--- config.mk ---
export PLATFORM = asap7
export DESIGN_NAME = scroll_window
export DESIGN_NICKNAME = d
export VERILOG_FILES = /design/src/rtl/scroll_pkg.sv /design/src/rtl/scroll_tick.sv /design/src/rtl/scroll_window.sv
export SDC_FILE = /design/constraint.sdc
export NUM_CORES = 1
export LEC_CHECK = 0
export CELL_PAD_IN_SITES_DETAIL_PLACEMENT = 1
export CELL_PAD_IN_SITES_GLOBAL_PLACEMENT = 1
export CORE_ASPECT_RATIO = 1.5
export CORE_MARGIN = 2.5
export CORE_UTILIZATION = 40
export CORNER = BC
export DETAILED_ROUTE_END_ITERATION = 6
export DONT_BUFFER_PORTS = 1
export PLACE_DENSITY = 0.65
export RECOVER_POWER = 50
export REMOVE_ABC_BUFFERS = 1
export SYNTH_ARGS = -nofsm -noshare
export SYNTH_HDL_FRONTEND = slang
export SYNTH_HIERARCHICAL = 1
export SYNTH_MINIMUM_KEEP_SIZE = 0
export SYNTH_SLANG_ARGS = --single-unit
--- constraint.sdc ---
# times in ps, capacitances in fF
create_clock -name clk -period 1130 [get_ports clk]
set_input_delay 226 -clock clk [delete_from_list [all_inputs] [get_ports clk]]
set_output_delay 226 -clock clk [all_outputs]
set_load 0.5 [all_outputs]
--- src/rtl/scroll_pkg.sv ---
// Shared definitions for the scrolling-window engine: FSM encoding and
// circular position arithmetic for a message of arbitrary length.
package scroll_pkg;

    typedef enum logic [1:0] {
        ST_IDLE,
        ST_FILL_REQ,
        ST_FILL,
        ST_COMMIT
    } state_t;

    // Compare-and-reset wrap keeps non-power-of-two lengths cheap.
    function automatic int unsigned wrap_inc(input int unsigned pos, input int unsigned msg_len);
        return (pos == msg_len - 1) ? 0 : pos + 1;
    endfunction

    function automatic int unsigned wrap_dec(input int unsigned pos, input int unsigned msg_len);
        return (pos == 0) ? msg_len - 1 : pos - 1;
    endfunction

endpackage

--- src/rtl/scroll_tick.sv ---
// Programmable step-rate divider: pulses step once every max(div,1) enabled cycles.
module scroll_tick
    import scroll_pkg::*;
#(
    parameter int DIV_W = 24
) (
    input  logic             clk,
    input  logic             rst,
    input  logic             en,
    input  logic [DIV_W-1:0] div,
    output logic             step
);

    logic [DIV_W-1:0] count_reg;
    logic [DIV_W-1:0] period_m1;
    logic             wrap;

    // A period of 0 behaves as 1; ">=" lets a shortened period take hold at once.
    assign period_m1 = (div == '0) ? '0 : div - DIV_W'(1);
    assign wrap      = (count_reg >= period_m1);
    assign step      = en && wrap;

    always_ff @(posedge clk) begin
        if (rst) begin
            count_reg <= '0;
        end else if (!en || wrap) begin
            count_reg <= '0;
        end else begin
            count_reg <= count_reg + DIV_W'(1);
        end
    end

endmodule

--- src/rtl/scroll_window.sv ---
// Scrolling-window engine: fetches DEPTH consecutive lines of a circular message
// from a synchronous ROM into a shadow buffer and publishes them tear-free.
module scroll_window
    import scroll_pkg::*;
#(
    parameter int ROW_W   = 16,
    parameter int DEPTH   = 16,
    parameter int MSG_LEN = 64,
    parameter int ADDR_W  = 6,
    parameter int ROM_LAT = 1,
    parameter int DIV_W   = 24
) (
    input  logic                   clk,
    input  logic                   rst,
    input  logic                   i_en,
    input  logic                   i_dir,
    input  logic [DIV_W-1:0]       i_div,
    input  logic [ROW_W-1:0]       i_row,
    output logic [ADDR_W-1:0]      o_addr,
    output logic [ROW_W*DEPTH-1:0] o_buffer,
    output logic                   o_frame_valid,
    output logic [ADDR_W-1:0]      o_pos,
    output logic                   o_overrun
);

    localparam int FILL_CYC = DEPTH + ROM_LAT;
    localparam int CNT_W    = $clog2(FILL_CYC + 1);

    state_t                   state_reg;
    logic [ADDR_W-1:0]        pos_reg;
    logic [ADDR_W-1:0]        addr_reg;
    logic [ADDR_W-1:0]        pos_out_reg;
    logic [CNT_W-1:0]         fill_cnt_reg;
    logic                     pending_reg;
    logic                     frame_valid_reg;
    logic                     overrun_reg;
    logic [ROW_W*DEPTH-1:0]   buffer_reg;
    logic [ROW_W*DEPTH-1:0]   shadow_flat;

    logic                     step;
    logic [ADDR_W-1:0]        pos_fwd;
    logic [ADDR_W-1:0]        pos_bwd;
    logic [ADDR_W-1:0]        pos_step;
    logic [ADDR_W-1:0]        addr_inc;
    logic                     cap_en;
    logic [CNT_W-1:0]         cap_idx;
    logic                     busy;

    scroll_tick #(
        .DIV_W (DIV_W)
    ) u_tick (
        .clk  (clk),
        .rst  (rst),
        .en   (i_en),
        .div  (i_div),
        .step (step)
    );

    assign pos_fwd  = ADDR_W'(wrap_inc(32'(pos_reg), MSG_LEN));
    assign pos_bwd  = ADDR_W'(wrap_dec(32'(pos_reg), MSG_LEN));
    assign pos_step = i_dir ? pos_bwd : pos_fwd;
    assign addr_inc = ADDR_W'(wrap_inc(32'(addr_reg), MSG_LEN));

    // Fill cycle j returns the line issued ROM_LAT cycles earlier, i.e. line j-ROM_LAT.
    assign cap_en  = (state_reg == ST_FILL) && (fill_cnt_reg >= CNT_W'(ROM_LAT));
    assign cap_idx = fill_cnt_reg - CNT_W'(ROM_LAT);
    assign busy    = (state_reg == ST_FILL_REQ) || (state_reg == ST_FILL);

    always_ff @(posedge clk) begin
        if (rst) begin
            state_reg       <= ST_FILL_REQ;
            pos_reg         <= '0;
            addr_reg        <= '0;
            pos_out_reg     <= '0;
            fill_cnt_reg    <= '0;
            pending_reg     <= 1'b0;
            frame_valid_reg <= 1'b0;
            overrun_reg     <= 1'b0;
            buffer_reg      <= '0;
        end else begin
            frame_valid_reg <= 1'b0;
            overrun_reg     <= 1'b0;
            case (state_reg)
                ST_IDLE: begin
                    if (pending_reg) begin
                        pos_reg     <= pos_step;
                        pending_reg <= step;
                        state_reg   <= ST_FILL_REQ;
                    end else if (step) begin
                        pos_reg   <= pos_step;
                        state_reg <= ST_FILL_REQ;
                    end
                end
                ST_FILL_REQ: begin
                    addr_reg     <= pos_reg;
                    fill_cnt_reg <= '0;
                    state_reg    <= ST_FILL;
                end
                ST_FILL: begin
                    if (fill_cnt_reg < CNT_W'(DEPTH - 1)) begin
                        addr_reg <= addr_inc;
                    end
                    if (fill_cnt_reg == CNT_W'(FILL_CYC - 1)) begin
                        state_reg <= ST_COMMIT;
                    end
                    fill_cnt_reg <= fill_cnt_reg + CNT_W'(1);
                end
                ST_COMMIT: begin
                    buffer_reg      <= shadow_flat;
                    pos_out_reg     <= pos_reg;
                    frame_valid_reg <= 1'b1;
                    // A step arriving in this cycle takes over the pending slot.
                    pending_reg     <= step;
                    if (pending_reg) begin
                        pos_reg   <= pos_step;
                        state_reg <= ST_FILL_REQ;
                    end else begin
                        state_reg <= ST_IDLE;
                    end
                end
                default: state_reg <= ST_IDLE;
            endcase

            if (busy && step) begin
                if (pending_reg) begin
                    overrun_reg <= 1'b1;
                end else begin
                    pending_reg <= 1'b1;
                end
            end
        end
    end

    genvar gi;
    generate
        for (gi = 0; gi < DEPTH; gi++) begin : g_line
            logic [ROW_W-1:0] line_reg;

            always_ff @(posedge clk) begin
                if (rst) begin
                    line_reg <= '0;
                end else if (cap_en && (cap_idx == CNT_W'(gi))) begin
                    line_reg <= i_row;
                end
            end

            assign shadow_flat[gi*ROW_W +: ROW_W] = line_reg;
        end
    endgenerate

    assign o_addr        = addr_reg;
    assign o_buffer      = buffer_reg;
    assign o_frame_valid = frame_valid_reg;
    assign o_pos         = pos_out_reg;
    assign o_overrun     = overrun_reg;

endmodule

--- asap7_excerpts/config.mk ---
# Some lines of asap7/config.mk
# A value set with ?= is a default, which the design's own settings replace.
export DONT_USE_CELLS          = *x1p*_ASAP7* *xp*_ASAP7*
export DONT_USE_CELLS          += SDF* ICG*
export IO_PLACER_H             ?= M4
export IO_PLACER_V             ?= M5
export MIN_ROUTING_LAYER       ?= M2
export MIN_CLK_ROUTING_LAYER   ?= M4
export MAX_ROUTING_LAYER       ?= M7
--- asap7_excerpts/tech.lef ---
# Some lines of asap7/lef/asap7_tech_1x_201209.lef
LAYER M1
  TYPE ROUTING ;
  DIRECTION VERTICAL ;
  PITCH 0.036 ;
  WIDTH 0.018 ;
END M1
LAYER M2
  TYPE ROUTING ;
  DIRECTION HORIZONTAL ;
  WIDTH 0.018 ;
  PITCH 0.045 0.036 ;
END M2
LAYER M3
  TYPE ROUTING ;
  DIRECTION VERTICAL ;
  PITCH 0.036 ;
  WIDTH 0.018 ;
END M3
LAYER M4
  TYPE ROUTING ;
  DIRECTION HORIZONTAL ;
  PITCH 0.048 ;
  WIDTH 0.024 ;
END M4
LAYER M5
  TYPE ROUTING ;
  DIRECTION VERTICAL ;
  PITCH 0.048 ;
  WIDTH 0.024 ;
END M5
LAYER M6
  TYPE ROUTING ;
  DIRECTION HORIZONTAL ;
  PITCH 0.064 ;
  WIDTH 0.032 ;
END M6
LAYER M7
  TYPE ROUTING ;
  DIRECTION VERTICAL ;
  PITCH 0.064 ;
  WIDTH 0.032 ;
  TYPE ROUTING ;
  DIRECTION VERTICAL ;
END M7
# Some lines of asap7/lef/asap7sc7p5t_28_R_1x_220121a.lef
SITE asap7sc7p5t
  CLASS CORE ;
  SIZE 0.054 BY 0.270 ;
END asap7sc7p5t
--- asap7_excerpts/setRC.tcl ---
# Some lines of asap7/setRC.tcl
# Resistance in kohm and capacitance in fF, per um of wire. Final timing uses extracted values instead.
set_layer_rc -layer M2 -resistance 4.62311E-02 -capacitance 1.84542E-01
set_layer_rc -layer M3 -resistance 3.63251E-02 -capacitance 1.53955E-01
set_layer_rc -layer M4 -resistance 2.03083E-02 -capacitance 1.89434E-01
set_layer_rc -layer M5 -resistance 1.93005E-02 -capacitance 1.71593E-01
set_layer_rc -layer M6 -resistance 1.18619E-02 -capacitance 1.76146E-01
set_layer_rc -layer M7 -resistance 1.25311E-02 -capacitance 1.47030E-01
set_wire_rc -signal -resistance 3.23151E-02 -capacitance 1.73323E-01
set_wire_rc -clock -resistance 5.13971E-02 -capacitance 1.44549E-01
--- asap7_excerpts/cells.lib ---
/* Parts of the Liberty data used for synthesis and timing (excerpt, values as in the source).
   Cells: for some kinds of gate, the type with the most instances after synthesis of the first run.
   It also covers part of the worst setup path after synthesis of the first run. Some of that path's
   arcs have their delay table, with only the index points near the path's slews and loads. Where
   several tables fit an arc's edges, the slowest sets its delay; tables that set no delay on this
   path are left out. The other tables are samples, cut to their first index points. Units and
   nominal conditions, the same in each file, are given once. Other cells, attributes and tables are
   omitted. */
/* asap7/lib/NLDM/asap7sc7p5t_AO_RVT_FF_nldm_211120.lib.gz */
library (asap7sc7p5t_AO_RVT_FF_nldm_211120) {
  delay_model : table_lookup;
  capacitive_load_unit (1,ff);
  leakage_power_unit : "1pW";
  time_unit : "1ps";
  voltage_unit : "1V";
  input_threshold_pct_fall : 50;
  input_threshold_pct_rise : 50;
  nom_temperature : 0;
  nom_voltage : 0.77;
  output_threshold_pct_fall : 50;
  output_threshold_pct_rise : 50;
  slew_lower_threshold_pct_fall : 10;
  slew_lower_threshold_pct_rise : 10;
  slew_upper_threshold_pct_fall : 90;
  slew_upper_threshold_pct_rise : 90;
  operating_conditions (PVT_0P77V_0C) {
    process : 1;
    temperature : 0;
    voltage : 0.77;
  }
  lu_table_template (delay_template_7x7_x1) {
    variable_1 : input_net_transition;
    variable_2 : total_output_net_capacitance;
  }
  cell (AO21x1_ASAP7_75t_R) {
    area : 0.08748;
    pin (Y) {
      direction : output;
      function : "(A1 * A2) + (B)";
      timing () {
        related_pin : "B";
        timing_sense : positive_unate;
        timing_type : combinational;
        when : "(!A1 * A2)";
        cell_rise (delay_template_7x7_x1) {
          index_1 ("5, 10, 20");
          index_2 ("0.72, 1.44");
          values ( \
            "10.343, 12.4777", \
            "11.8318, 13.9384", \
            "13.9533, 16.1035" \
          );
        }
      }
    }
    pin (A1) {
      direction : input;
      capacitance : 0.620008;
      rise_capacitance : 0.620008;
      fall_capacitance : 0.611597;
    }
    pin (A2) {
      direction : input;
      capacitance : 0.634173;
      rise_capacitance : 0.634173;
      fall_capacitance : 0.634001;
    }
    pin (B) {
      direction : input;
      capacitance : 0.634463;
      rise_capacitance : 0.626818;
      fall_capacitance : 0.634463;
    }
  }
}
/* asap7/lib/NLDM/asap7sc7p5t_INVBUF_RVT_FF_nldm_220122.lib.gz */
library (asap7sc7p5t_INVBUF_RVT_FF_nldm_211120) {
  cell (INVx1_ASAP7_75t_R) {
    area : 0.04374;
    leakage_power () {
      value : 32.6162;
    }
    pin (Y) {
      direction : output;
      function : "!A";
    }
    pin (A) {
      direction : input;
      capacitance : 0.683716;
      rise_capacitance : 0.683678;
      fall_capacitance : 0.683716;
    }
  }
}
/* asap7/lib/NLDM/asap7sc7p5t_OA_RVT_FF_nldm_211120.lib.gz */
library (asap7sc7p5t_OA_RVT_FF_nldm_211120) {
  lu_table_template (delay_template_7x7_x1) {
    variable_1 : input_net_transition;
    variable_2 : total_output_net_capacitance;
  }
  power_lut_template (power_template_7x7_x1) {
    variable_1 : input_transition_time;
    variable_2 : total_output_net_capacitance;
  }
  cell (OA211x2_ASAP7_75t_R) {
    area : 0.11664;
    leakage_power () {
      value : 109.87;
    }
    pin (Y) {
      direction : output;
      function : "(A1 * B * C) + (A2 * B * C)";
      internal_power () {
        related_pin : "C";
        when : "(!A1 * A2 * B)";
        rise_power (power_template_7x7_x1) {
          index_1 ("5, 10, 20");
          index_2 ("1.44, 2.88");
          values ( \
            "0.241871, 0.248194", \
            "0.239628, 0.245737", \
            "0.236844, 0.242005" \
          );
        }
      }
    }
    pin (A1) {
      direction : input;
      capacitance : 0.541166;
      rise_capacitance : 0.536639;
      fall_capacitance : 0.541166;
    }
    pin (A2) {
      direction : input;
      capacitance : 0.570419;
      rise_capacitance : 0.570067;
      fall_capacitance : 0.570419;
    }
    pin (B) {
      direction : input;
      capacitance : 0.437017;
      rise_capacitance : 0.437017;
      fall_capacitance : 0.430291;
    }
    pin (C) {
      direction : input;
      capacitance : 0.447261;
      rise_capacitance : 0.447261;
      fall_capacitance : 0.439142;
    }
  }
  cell (OA31x2_ASAP7_75t_R) {
    area : 0.2187;
    pin (Y) {
      direction : output;
      function : "(A1 * B1) + (A2 * B1) + (A3 * B1)";
      timing () {
        related_pin : "A1";
        timing_sense : positive_unate;
        timing_type : combinational;
        cell_fall (delay_template_7x7_x1) {
          index_1 ("5, 10");
          index_2 ("1.44, 2.88");
          values ( \
            "17.2466, 19.7762", \
            "18.1706, 20.693" \
          );
        }
      }
    }
    pin (A1) {
      direction : input;
      capacitance : 0.976859;
      rise_capacitance : 0.958731;
      fall_capacitance : 0.976859;
    }
    pin (A2) {
      direction : input;
      capacitance : 0.981166;
      rise_capacitance : 0.965254;
      fall_capacitance : 0.981166;
    }
    pin (A3) {
      direction : input;
      capacitance : 1.15869;
      rise_capacitance : 1.15869;
      fall_capacitance : 1.1571;
    }
    pin (B1) {
      direction : input;
      capacitance : 0.556164;
      rise_capacitance : 0.556164;
      fall_capacitance : 0.54864;
    }
  }
}
/* asap7/lib/NLDM/asap7sc7p5t_SIMPLE_RVT_FF_nldm_211120.lib.gz */
library (asap7sc7p5t_SIMPLE_RVT_FF_nldm_250407) {
  lu_table_template (delay_template_7x7) {
    variable_1 : input_net_transition;
    variable_2 : total_output_net_capacitance;
  }
  cell (AND5x1_ASAP7_75t_R) {
    area : 0.11664;
    pin (Y) {
      direction : output;
      function : "(A * B * C * D * E)";
      timing () {
        related_pin : "C";
        timing_sense : positive_unate;
        timing_type : combinational;
        cell_rise (delay_template_7x7) {
          index_1 ("5, 10, 20, 40");
          index_2 ("5.76, 11.52");
          values ( \
            "42.0192, 57.9313", \
            "42.8791, 58.7997", \
            "44.4403, 60.3535", \
            "47.2935, 63.2605" \
          );
        }
      }
    }
    pin (A) {
      direction : input;
      capacitance : 0.565781;
      rise_capacitance : 0.563914;
      fall_capacitance : 0.565781;
    }
    pin (B) {
      direction : input;
      capacitance : 0.521039;
      rise_capacitance : 0.521039;
      fall_capacitance : 0.510908;
    }
    pin (C) {
      direction : input;
      capacitance : 0.519626;
      rise_capacitance : 0.519626;
      fall_capacitance : 0.508592;
    }
    pin (D) {
      direction : input;
      capacitance : 0.519304;
      rise_capacitance : 0.519304;
      fall_capacitance : 0.507665;
    }
    pin (E) {
      direction : input;
      capacitance : 0.560405;
      rise_capacitance : 0.560405;
      fall_capacitance : 0.547897;
    }
  }
  cell (OR2x2_ASAP7_75t_R) {
    area : 0.08748;
    pin (Y) {
      direction : output;
      function : "(A) + (B)";
      timing () {
        related_pin : "A";
        timing_sense : positive_unate;
        timing_type : combinational;
        cell_fall (delay_template_7x7) {
          index_1 ("20, 40, 80");
          index_2 ("1.44, 2.88, 5.76, 11.52");
          values ( \
            "20.041, 22.4971, 26.5933, 33.8285", \
            "23.4809, 26.0188, 30.2268, 37.5396", \
            "28.4383, 31.1127, 35.4661, 42.9243" \
          );
        }
      }
    }
    pin (A) {
      direction : input;
      capacitance : 0.574119;
      rise_capacitance : 0.561511;
      fall_capacitance : 0.574119;
    }
    pin (B) {
      direction : input;
      capacitance : 0.572042;
      rise_capacitance : 0.572042;
      fall_capacitance : 0.571471;
    }
  }
}
/* asap7/lib/NLDM/asap7sc7p5t_SEQ_RVT_FF_nldm_220123.lib */
library (asap7sc7p5t_SEQ_RVT_FF_nldm_220123) {
  power_lut_template (passive_power_template_7x1) {
    variable_1 : input_transition_time;
  }
  cell (DFFHQNx1_ASAP7_75t_R) {
    area : 0.2916;
    leakage_power () {
      value : 150.698;
    }
    pin (QN) {
      direction : output;
      function : "IQN";
    }
    pin (CLK) {
      direction : input;
      capacitance : 0.52201;
      rise_capacitance : 0.517449;
      fall_capacitance : 0.52201;
      internal_power () {
        when : "(!D * !QN)";
        fall_power (passive_power_template_7x1) {
          index_1 ("5, 10");
          values ( \
            "0.729938, 0.724046" \
          );
        }
      }
    }
    pin (D) {
      direction : input;
      capacitance : 0.62135;
      rise_capacitance : 0.62135;
      fall_capacitance : 0.619256;
    }
    ff (IQN,IQNN) {
      clocked_on : "CLK";
      next_state : "!D";
    }
  }
}
# After elaboration in Yosys (flattened, before gate mapping)
# Index checks and enable logic that the tools add are counted.
# totals
ff_bits,564
output_inout_bits,270
elab_cells,118
# op_classes
n_addsub,7
order_cmp,3
eq_ne,25
muxes,23
bitwise,1
reduce_logical,33
# ops
operator,n
6-bit two-way mux,8
"5-bit by 4-bit == test with 1-bit output, second input constant",8
"24-bit by 1-bit adder with 24-bit output, second input constant",1
24-bit greater-or-equal comparator,1
24-bit zero test,1
24-bit two-way mux,1
6-bit one-hot mux with 2 select lines,2
"24-bit by 1-bit subtractor with 24-bit output, second input constant",1
"5-bit by 3-bit == test with 1-bit output, second input constant",4
1-bit logical AND,19
"6-bit by 1-bit adder with 6-bit output, second input constant",2
"6-bit == test, second input constant",2
"5-bit by 2-bit == test with 1-bit output, second input constant",2
5-bit one-hot mux with 2 select lines,1
2-bit one-hot mux with 4 select lines,1
6-bit zero test,1
1-bit two-way mux,6
2-bit two-way mux,3
"6-bit by 1-bit subtractor with 6-bit output, second input constant",1
"5-bit by 1-bit adder with 5-bit output, second input constant",1
"5-bit by 1-bit == test with 1-bit output, second input constant",1
"5-bit == test, second input constant",1
"5-bit by 1-bit greater-or-equal comparator with 1-bit output, second input constant",1
5-bit zero test,1
other kinds (16),22

# Logic depth before layout (Yosys ltp)
# Gate-level depths: netlist of the first run.
# logic_depth
word_depth,8
depth_mapped,17
ltp_nobuf,13

# Cells and area by module
# The synthesis of the first run kept the hierarchy.
# modules_own_cells
module,instances,cells_per_inst,area_each_um2
scroll_window,1,2416,315.788
scroll_tick,1,270,35.007

# Least setup slack after synthesis of the first run
# OpenSTA, ideal clock, no wires.
# synth_path
path_kind,input to register
startpoint,input i_div[1]
endpoint,register pos_reg[4]
setup_time_ps,15.1
arrival_time_ps,598.4
slack_ps,516.5
cell_stages,17
cell_sequence,BUFx4f OR5x1 OR3x2 OR2x2 BUFx6f OA31x2 OA21x2 OR5x1 OR5x1 AO221x2 BUFx3 AOI21x1 AND3x1 AO21x1 BUFx3 AND5x1 AO21x1
# synth_via
elab_chain_cells,6
elab_cells_between_ends,7
# synth_lines
element,line,rtl
"start, declared",scroll_window.sv:17,"input logic [DIV_W-1:0] i_div,"
24-bit by 1-bit subtractor with 24-bit output / 24-bit zero test (equally long branches),scroll_tick.sv:19,assign period_m1 = (div == '0) ? '0 : div - DIV_W'(1);
24-bit two-way mux (*),scroll_tick.sv:19,
24-bit greater-or-equal comparator (*),scroll_tick.sv:20,assign wrap = (count_reg >= period_m1);
1-bit logical AND (*),scroll_tick.sv:21,assign step = en && wrap;
named net step,scroll_window.sv:40,logic step;
3-bit inequality test (no source line) (*),--,
3-bit AND reduction (no source line) (*),--,
"end signal, assigned",scroll_window.sv:86,pos_reg <= pos_step;
"end signal, assigned",scroll_window.sv:90,pos_reg <= pos_step;
"end signal, assigned",scroll_window.sv:115,pos_reg <= pos_step;
"end, declared",scroll_window.sv:30,logic [ADDR_W-1:0] pos_reg;
# The timed path passes the listed nets; every way through them passes the cells marked *.
# A chain may end at the register's enable or synchronous reset.

# Worst setup path in the final report of the first run
# layout_path
startpoint,input rst
endpoint,register g_line[10].line_reg[15]
# layout_lines
element,line,rtl
"start, declared",scroll_window.sv:14,"input logic rst,"
"end signal, assigned",scroll_window.sv:143,line_reg <= i_row;
"end, declared",scroll_window.sv:137,logic [ROW_W-1:0] line_reg;
# No word-level cell between the ends.

# Cells and area after synthesis of the first run, for the excerpt's cell types
# synth_cell_usage
cell,n,area_um2
DFFHQNx1,564,164.462
OA211x2,527,61.469
INVx1,505,22.089
AO21x1,211,18.458
OR2x2,28,2.449
AND5x1,7,0.816
OA31x2,4,0.875
types not in the excerpt (41),840,80.175
all cells,2686,350.795

# Worst setup path after synthesis of the first run, arc by arc
# OpenSTA, ideal clock, no wires.
# synth_launch
path_kind,input to register
input_arrival_ps,226.0
# synth_path_arcs
cell,arc,edge_in_out,input_transition_ps,load_cap_fF,cell_delay_ps,out_arrival_ps
BUFx4f,A->Y,fall->fall,0.0,5.49,13.1,239.1
OR5x1,A->Y,fall->fall,10.1,1.23,28.1,267.2
OR3x2,A->Y,fall->fall,14.2,5.83,32.9,300.1
OR2x2,A->Y,fall->fall,21.2,4.15,24.5,324.6
BUFx6f,A->Y,fall->fall,15.1,7.43,17.4,342.0
OA31x2,A1->Y,fall->fall,9.9,2.01,19.1,361.1
OA21x2,A2->Y,fall->fall,11.1,0.52,17.1,378.2
OR5x1,C->Y,fall->fall,5.9,1.18,31.9,410.1
OR5x1,A->Y,fall->fall,13.9,0.53,26.0,436.0
AO221x2,C->Y,fall->fall,10.3,4.58,32.6,468.6
BUFx3,A->Y,fall->fall,18.2,6.51,21.3,489.9
AOI21x1,A2->Y,fall->rise,14.2,1.94,12.9,502.7
AND3x1,C->Y,rise->rise,17.6,1.87,22.7,525.4
AO21x1,B->Y,rise->rise,15.9,0.69,13.0,538.4
BUFx3,A->Y,rise->rise,8.0,6.96,18.2,556.6
AND5x1,C->Y,rise->rise,17.0,0.63,29.8,586.4
AO21x1,B->Y,rise->rise,12.2,0.62,12.0,598.4
# synth_capture
arrival_time_ps,598.4
required_ps,1114.9
slack_ps,516.5

==> results of run 1 <==
-- cells in the final DEF, fill, tap and decap left out, types with 10 or more instances in the layout --
cell type	n
XNOR2x2_ASAP7_75t_R	12
AO21x1_ASAP7_75t_R	211
OA21x2_ASAP7_75t_R	27
DFFHQNx1_ASAP7_75t_R	564
BUFx3_ASAP7_75t_R	10
OAI21x1_ASAP7_75t_R	13
AND4x1_ASAP7_75t_R	14
OR4x1_ASAP7_75t_R	14
AND4x2_ASAP7_75t_R	10
OR2x2_ASAP7_75t_R	28
AND2x2_ASAP7_75t_R	20
BUFx16f_ASAP7_75t_R	26
XOR2x2_ASAP7_75t_R	14
OA211x2_ASAP7_75t_R	527
INVx1_ASAP7_75t_R	505
OR3x1_ASAP7_75t_R	29
NAND2x1_ASAP7_75t_R	331
AND3x1_ASAP7_75t_R	16
NOR2x1_ASAP7_75t_R	22
OR5x1_ASAP7_75t_R	10
-- layout make-up --
class / count / area [um2]
Multi-Input combinational cell: 1381 / 146
Timing Repair Buffer: 18 / 2.25
Clock inverter: 10 / 1.18
Clock buffer: 39 / 10.9
Fill cell: 5039 / 512
Inverter: 509 / 22.3
Sequential cell: 564 / 164
Tap cell: 266 / 7.76
-- synth_stat cells (3+ instances only) --
cell type             instances
OAI21x1_ASAP7_75t_R          13
AND5x1_ASAP7_75t_R            7
OA21x2_ASAP7_75t_R           27
NOR2x1_ASAP7_75t_R           23
OR3x1_ASAP7_75t_R            29
OR2x2_ASAP7_75t_R            28
OA211x2_ASAP7_75t_R         527
AO32x1_ASAP7_75t_R            7
AO21x1_ASAP7_75t_R          211
BUFx3_ASAP7_75t_R            28
INVx2_ASAP7_75t_R             4
OA31x2_ASAP7_75t_R            4
NAND2x1_ASAP7_75t_R         331
AOI221x1_ASAP7_75t_R          3
XOR2x2_ASAP7_75t_R           14
OA22x2_ASAP7_75t_R            5
BUFx4f_ASAP7_75t_R            6
INVx1_ASAP7_75t_R           505
AND4x2_ASAP7_75t_R           10
NOR3x1_ASAP7_75t_R            8
OR5x1_ASAP7_75t_R            10
OR4x1_ASAP7_75t_R            14
AND5x2_ASAP7_75t_R            8
AND4x1_ASAP7_75t_R           14
DFFHQNx1_ASAP7_75t_R        564
BUFx2_ASAP7_75t_R           192
AO22x1_ASAP7_75t_R            5
BUFx6f_ASAP7_75t_R            5
AO221x1_ASAP7_75t_R           4
OAI22x1_ASAP7_75t_R           6
NAND3x1_ASAP7_75t_R           3
AND2x2_ASAP7_75t_R           20
AOI21x1_ASAP7_75t_R           8
AND3x1_ASAP7_75t_R           16
XNOR2x2_ASAP7_75t_R          12
AOI211x1_ASAP7_75t_R          3
-- critical path, delay by kind of cell --
kind            cells  cell delay, ps
compound gates      1              63
buf+inv             3             285
-- worst min-delay path by stage --
| stage | startpoint | to | slack (ps) | depth (start not counted) |
|---|---|---|---|---|
| after floorplan | o_addr[4] | o_addr[4] | 45 | 1 |
| after global placement | o_addr[4] | o_addr[4] | 47 | 1 |
| after detailed placement | pending_reg | pending_reg | 48 | 2 |
| after CTS | pending_reg | pending_reg | 48 | 2 |
| after global routing | pending_reg | pending_reg | 50 | 2 |
| final | pending_reg | pending_reg | 48 | 2 |
-- where the power goes --
| group | internal [uW] | switching (uW) |
|---|---|---|
| Combinational | 52.9 | 66.6 |
| Sequential | 791 | 9.61 |
| Clock | 282 | 272 |
-- logic make-up (layout without fill, tap and decap cells) --
kind of cell | count (synthesis) | after routing | synth area share
buffers and inverters | 741 | 576 | 0.115
DFF | 564 | 564 | 0.469
xor gates and xnor gates | 26 | 26 | 0.0119
and+or+nand+nor | 525 | 525 | 0.142
AOI/OAI and AO/OA | 829 | 829 | 0.262
adders and majority gates | 1 | 1 | 0.000374
-- metrics by stage --
stage               setup TNS [ps]  area, um2  worst slack [ps]   util
finish                           0        355               513  0.409
global route                     0        355               514  0.409
CTS                              0        354               527  0.409
detailed placement               0        342               443  0.395
global placement                 0        342               448  0.395
floorplan                   -72374        333              -275      -
-- metal layers --
metal  track usage  up-vias  part of all wire  wire, um
M5          0.0141        2             0.024       209
M2           0.180    12732              0.39      3400
M1               -     8594                 -         -
M3           0.164     1082              0.46      4050
M7               0        -                 0         0
M6               0        0                 0         0
M4          0.0468      178              0.12      1090
==> out/summary.md, run 1 <==
Run status
• status: complete, but fails checks
• violated checks: max-capacitance violations, max-slew violations

Power
• power consumption: 1470 uW
• Pleak: 0.239 uW
• total power per unit cell area: 4150 mW/mm2
• maximum resistive drop on vdd: 1.55 mV

Synth
• Yosys warning total: 33
• instance count of the mapped netlist: 2,686
• most used flip-flop cell after synthesis: DFFHQNx1_ASAP7_75t_R
• Netlist cell types: 48
• dominant cell type by area after synthesis: DFFHQNx1_ASAP7_75t_R
• share of the synthesized area in the top cell type: 0.469
• Avg Inst Size Synth: 0.131 um2
• share of synthesized area occupied by flip-flops and latches: 0.469
• top cells by area in the synthesized netlist: DFFHQNx1_ASAP7_75t_R, OA211x2_ASAP7_75t_R, NAND2x1_ASAP7_75t_R
• number of synthesized register bits: 564
• share of synthesized registers carrying an async set or reset: 0
• Post-Syn Area: 351 um2

Setup path
• arrival time worst endpoint: 687 ps
• startpoint type of the worst setup path: primary input
• Max stage delay on crit path: 108 ps
• reg-to-reg slack, setup: 682 ps
• worst path cell trace: INVx1 -> BUFx2 -> BUFx3 -> OA211x2
• Critical Path Sink Type: flop
• R2R Path End: o_buffer[95]
• required time at the endpoint of the critical path: 1200 ps
• largest driver fanout on the critical path: 102
• critical path capture point: g_line[10].line_reg[15]
• worst flop-to-flop path startpoint: state_reg[0]
• critical setup path kind: in -> reg
• Worst Reg-to-Reg Cells: 5
• Critical Path Start: rst
• cell with the largest stage delay on the worst path: INVx1_ASAP7_75t_R

Route
• remaining routing DRC violations: 0
• iteration-0 DRC count of the detailed router: 674
• first-pass detailed-route iteration total: 6
• via total after detailed routing: 22,588
• via/cell ratio: 8.10
• wire length after detailed routing: 8750 um
• Routed WL per cell: 3.14 um
• antenna viol nets, final: 0

Clock tree
• Post-CTS Setup Inserts: 0
• TritonCTS clock tree: done
• Inserted Clock Buffers: 27
• sink count of the clock tree: 564
• CTS Root Buffer Type: BUFx8_ASAP7_75t_R
• later-pin clock latency in the skew report: 80 ps
• number of instances resized during post-cts repair: 0
• register clock-pin slew on the reported worst setup and hold paths: 16 ps
• CTS HTree Levels: 1
• maximum clock path buffer count: 3
• Post-CTS Hold Fix Bufs: 0

STA
• Final Max Tran Viols: 101
• Min Hold Slack: 48.3 ps
• worst slew margin relative to its limit: -0.517
• f_max: 1.62 GHz
• number of setup violations in the final report: 0
• number of hold violations in the final report: 0
• RSZ-0062 raised after global routing: false
• final worst path period share: 0.546
• slew at the pin closest to its max-slew limit: 485 ps
• maximum clock skew at final layout: 8.84 ps
• Tmin final: 617 ps

Floorplanning
• Initial Utilization: 0.405
• area of the core region: 867 um2
• horizontal extent of the die: 29.2 um
• Die Footprint: 0.00120 mm2
• number of standard-cell rows in the floorplan: 133
• # IOs: 314
• overall die height: 41.3 um

Placed design
• placed wire-length estimate after detailed placement: 5620 um
• port bufs: 0
• RD Place Congestion: 0.540
• cell total after placement: 2,736

GRT
• maximum number of pins on one net before global-route repair: 157
• GRT Overall Usage: 0.0830
• via count of the first global-routing pass: 20,522
• overall overflow remaining after global route: 0
• global-route wire length before repair: 12,700 um

Worst hold path
• Hold Crit Class: reg -> reg

Finish
• Area Overhead vs Synth: 1.15%
• nets: 2,545
• fraction of final layout cells with drive strength greater than 1: 0.292
• final cell count without fillers: 2,787
• antenna diode instance count: 0

Flow run
• number of maximum-capacitance constraint violations: 1

Note: power is estimated with default switching activity, not from simulation.
==> inputs of run 2 (changes only) <==
PLACE_DENSITY = 0.67   (was 0.65)
clock period = 500 ps   (was 1130 ps; I/O delays follow)
==> out/summary.md, run 2 (synthesis gave the netlist of run 1 again) <==
STA
• f_max: 2.45 GHz
• Min Hold Slack: 15.6 ps
• slew at the pin closest to its max-slew limit: 323 ps
• final worst path period share: 0.818
• number of setup violations in the final report: 0
• Final Max Tran Viols: 20
• maximum clock skew at final layout: 11.6 ps
• number of hold violations in the final report: 0
• RSZ-0062 raised after global routing: false
• worst slew margin relative to its limit: -0.00882
• Tmin final: 409 ps

Route
• via/cell ratio: 8.20
• wire length after detailed routing: 8810 um
• remaining routing DRC violations: 0
• detailed-routing wirelength on M2: 3450 um
• via total after detailed routing: 22,970
• antenna viol nets, final: 0
• Routed WL per cell: 3.14 um
• wire length on M4: 1020 um
• iteration-0 DRC count of the detailed router: 564
• WL M3: 4110 um
• first-pass detailed-route iteration total: 5

Setup path
• family of cells with the greatest summed delay on the critical path: simple AND/OR/NAND/NOR gates
• arrival time worst endpoint: 475 ps
• critical setup path kind: in -> reg
• required time at the endpoint of the critical path: 566 ps
• startpoint type of the worst setup path: primary input
• largest driver fanout on the critical path: 10
• most frequent CP cell: AO21x1_ASAP7_75t_R
• Max stage delay on crit path: 35 ps
• Worst Path Buf+Inv: 1
• Critical Path Sink Type: flop
• worst path cell trace: OR5x1 -> OR3x2 -> OR2x2 -> BUFx3 -> OR3x1 -> AO33x2 -> OA31x2 -> OA211x2 -> AO221x2 -> AOI21x1 -> AND3x1 -> AO21x1 -> AND5x1 -> AO21x1
• cell with the largest stage delay on the worst path: OR5x1_ASAP7_75t_R

Power
• clock share of power: 0.379
• maximum resistive drop on vdd: 3.29 mV
• total power per unit cell area: 9430 mW/mm2
• sw power: 784 uW
• Switching Share: 0.233
• combinational power share: 0.082
• Pleak: 0.240 uW
• Pint: 2570 uW
• share of power burned in registers: 0.539

Floorplanning
• Initial Utilization: 0.405
• overall die height: 41.3 um
• Die Footprint: 0.00120 mm2
• # IOs: 314
• horizontal extent of the die: 29.2 um
• area of the core region: 867 um2
• number of standard-cell rows in the floorplan: 133

Clock tree
• TritonCTS clock tree: done
• Post-CTS Hold Fix Bufs: 0
• number of instances resized during post-cts repair: 0
• CTS HTree Levels: 1
• sink count of the clock tree: 564
• later-pin clock latency in the skew report: 81 ps
• CTS Root Buffer Type: BUFx8_ASAP7_75t_R
• register clock-pin slew on the reported worst setup and hold paths: 17 ps
• Inserted Clock Buffers: 28
• maximum clock path buffer count: 3
• Post-CTS Setup Inserts: 0

Finish
• number of filler instances in the final layout: 5,008
• final cell count without fillers: 2,802
• area taken by flip-flops and latches: 164 um2
• most frequent cells in the layout: DFFHQNx1_ASAP7_75t_R, OA211x2_ASAP7_75t_R, INVx1_ASAP7_75t_R
• nets: 2,559
• antenna diode instance count: 0
• combined area of the multi-input logic cells: 146 um2
• commonest non-fill, non-tap cell in the layout: DFFHQNx1_ASAP7_75t_R
• Area Overhead vs Synth: 1.50%
• final instance area: 356 um2
• fraction of final layout cells with drive strength greater than 1: 0.296

GRT
• global-route wire length before repair: 12,700 um
• overall overflow remaining after global route: 0
• maximum number of pins on one net before global-route repair: 134
• GRT Overall Usage: 0.0835
• via count of the first global-routing pass: 20,695

Run status
• violated checks: max-slew violations
• status: complete, but fails checks

Placed design
• cell total after placement: 2,751
• cell area reported after detailed placement: 344 um2
• RD Place Congestion: 0.550
• port bufs: 0
• placed wire-length estimate after detailed placement: 5800 um

Worst hold path
• Hold Crit Class: in -> reg

Flow run
• number of maximum-capacitance constraint violations: 0

## run 2: changes by cell type in the layout (fill, tap and decap cells not counted), sizes merged
cell,change
CKINVDC,+2
INV,-3
BUF,+16
## run 2: final cells by class
type,instances,share of cell area
clock inverter,9,0.00414
timing repair buffer,31,0.00770
multi-input combinational,1381,0.410
sequential,564,0.462
tap,266,0.0218
clock buffer,42,0.0321
inverter,509,0.0627
## run 2: final timing paths
check                           slack [ps]  depth (start not counted)          from      endpoint
worst max-delay path                    91                         14      i_div[4]    pos_reg[5]
worst min-delay path                    16                          1           rst     o_addr[4]
worst max register to register         114                          4  state_reg[0]  o_buffer[93]
worst min register to register          46                          2   pending_reg     o_overrun
## run 2: power by group through the flow
| stage | combinational [uW] | sequential [uW] | clock, uW |
|---|---|---|---|
| 2_1_floorplan | 609 | 1870 | 0 |
| 6_report | 277 | 1810 | 1270 |
| 5_1_grt | 297 | 1810 | 1330 |
| 3_5_place_dp | 270 | 1870 | 0 |
| 4_1_cts | 271 | 1810 | 1290 |
| 3_3_place_gp | 267 | 1870 | 0 |
## run 2: per-stage QoR
| stage | total power [uW] | setup TNS (ps) | setup WS (ps) | utilization |
|---|---|---|---|---|
| final | 3360 | 0 | 91.0 | 0.411 |
| after global routing | 3440 | 0 | 90.5 | 0.411 |
| after CTS | 3370 | 0 | 104 | 0.411 |
| after detailed placement | 2140 | 0 | 13.8 | 0.396 |
| after global placement | 2140 | 0 | 17.4 | 0.396 |
| after floorplan | 2480 | -341130 | -905 | - |
## run 2: per-layer routing
layer,global-route usage,share of wire,up-vias
M1,-,-,8623
M2,0.183,0.39,13020
M3,0.168,0.47,1147
M4,0.0403,0.12,180
M5,0.0141,0.026,0
M6,0,0,0
M7,0,0,-
==> inputs of run 3 (changes only) <==
PLACE_DENSITY = 0.65   (was 0.67)
clock period = 396 ps   (was 500 ps; I/O delays follow)
==> out/summary.md, run 3 (synthesis gave the netlist of run 1 again) <==
Finish
• commonest non-fill, non-tap cell in the layout: DFFHQNx1_ASAP7_75t_R
• fraction of final layout cells with drive strength greater than 1: 0.312
• combined area of the multi-input logic cells: 146 um2
• antenna diode instance count: 0
• nets: 2,615
• area taken by flip-flops and latches: 164 um2
• number of filler instances in the final layout: 5,064
• Area Overhead vs Synth: 3.35%
• most frequent cells in the layout: DFFHQNx1_ASAP7_75t_R, OA211x2_ASAP7_75t_R, INVx1_ASAP7_75t_R

Placed design
• RD Place Congestion: 0.551
• port bufs: 0
• placed wire-length estimate after detailed placement: 6050 um

Floorplanning
• Die Footprint: 0.00120 mm2
• area of the core region: 867 um2
• overall die height: 41.3 um
• Initial Utilization: 0.405
• horizontal extent of the die: 29.2 um
• # IOs: 314
• number of standard-cell rows in the floorplan: 133

Route
• Routed WL per cell: 3.17 um
• iteration-0 DRC count of the detailed router: 528
• detailed-routing wirelength on M2: 3550 um
• wire length on M4: 1060 um
• remaining routing DRC violations: 0
• antenna viol nets, final: 0
• WL M3: 4240 um
• first-pass detailed-route iteration total: 4
• via total after detailed routing: 23,072
• via/cell ratio: 8.07
• wire length after detailed routing: 9050 um

Setup path
• reg-to-reg slack, setup: 28 ps
• cell with the largest stage delay on the worst path: DFFHQNx1_ASAP7_75t_R
• largest driver fanout on the critical path: 6
• arrival time worst endpoint: 433 ps
• Worst Reg-to-Reg Cells: 9
• startpoint type of the worst setup path: flop
• critical setup path kind: reg -> reg
• Critical Path Sink Type: flop
• worst path cell trace: OR5x1 -> OR5x1 -> OR5x1 -> OR3x1 -> OR3x1 -> OR2x2 -> OR3x1 -> XOR2x2 -> AND4x2
• Max stage delay on crit path: 51 ps
• required time at the endpoint of the critical path: 461 ps

Clock tree
• Post-CTS Setup Inserts: 0
• CTS Root Buffer Type: BUFx8_ASAP7_75t_R
• CTS HTree Levels: 1
• sink count of the clock tree: 564
• Inserted Clock Buffers: 28
• later-pin clock latency in the skew report: 80 ps
• register clock-pin slew on the reported worst setup and hold paths: 19 ps
• number of instances resized during post-cts repair: 0
• TritonCTS clock tree: done
• maximum clock path buffer count: 3

STA
• slew at the pin closest to its max-slew limit: 237 ps
• f_max: 2.72 GHz
• maximum clock skew at final layout: 8.79 ps
• worst slew margin relative to its limit: 0.259
• number of hold violations in the final report: 0
• RSZ-0062 raised after global routing: false
• accumulated negative setup slack: 0 ps
• Tmin final: 368 ps
• final worst path period share: 0.929
• number of setup violations in the final report: 0
• Final Max Tran Viols: 0

Power
• total power per unit cell area: 11,900 mW/mm2
• power consumption: 4310 uW
• maximum resistive drop on vdd: 5.21 mV
• Pleak: 0.247 uW

Worst hold path
• Hold Crit Class: in -> reg
• Hold Path Depth: 1

GRT
• maximum number of pins on one net before global-route repair: 73
• GRT Overall Usage: 0.0858
• via count of the first global-routing pass: 21,172
• global-route wire length before repair: 13,000 um
• overall overflow remaining after global route: 0

Flow run
• number of maximum-capacitance constraint violations: 0

Run status
• status: finished, final reports clean

[run 3: cell types whose count changed in the layout (fill, tap and decap cells not counted), sizes merged]
cell / delta
BUF: +56
CKINVDC: +2
INV: -1
[run 3: final timing paths]
| path | end | startpoint |
|---|---|---|
| worst min-delay path | g_line[15].line_reg[0] | i_row[0] |
| worst min register to register | o_buffer[252] | g_line[15].line_reg[12] |
| worst max-delay path | u_tick/count_reg[23] | u_tick/count_reg[1] |
| worst max register to register | u_tick/count_reg[23] | u_tick/count_reg[1] |
[run 3: timing repair]
action,CTS,global route
hold endpoints to repair,7,0
hold buffers,2,0
endpoints found under the setup margin,0,0
[run 3: routing by layer]
layer  track usage  part of all wire
M6               0                 0
M2           0.189              0.39
M7               0                 0
M3           0.172              0.47
M4          0.0425              0.12
M5          0.0136             0.022
[run 3: power by group]
part           internal, uW  switching, uW
registers              2260           25.4
clock network           886            796
logic                   145            197
total                  3290           1020
[run 3: critical path: cells and delay by family, from the launching register on]
| kind | cells | cell delay, ps |
|---|---|---|
| AND/OR/NAND/NOR | 8 | 272 |
| XOR/XNOR | 1 | 26 |
| flip-flops | 1 | 51 |
[run 3: metrics by stage]
stage                     hold WS, ps  area (um2)  cells  setup WS, ps  utilization
after floorplan                  44.8         333   2454         -1009            -
after global routing             2.92         363   2859          18.4        0.418
after global placement           47.2         349   2805         -38.1        0.402
after detailed placement         47.5         349   2805         -42.8        0.402
final                            8.62         363   2859          28.2        0.418
after CTS                        2.05         363   2859          24.6        0.419
[run 3: area by class of cell]
cell class / count / share of cell area
Sequential cell: 564 / 0.454
Multi-Input combinational cell: 1381 / 0.402
Inverter: 509 / 0.0616
Clock buffer: 42 / 0.0331
Timing Repair Buffer: 87 / 0.0219
Tap cell: 266 / 0.0214
Clock inverter: 10 / 0.00595
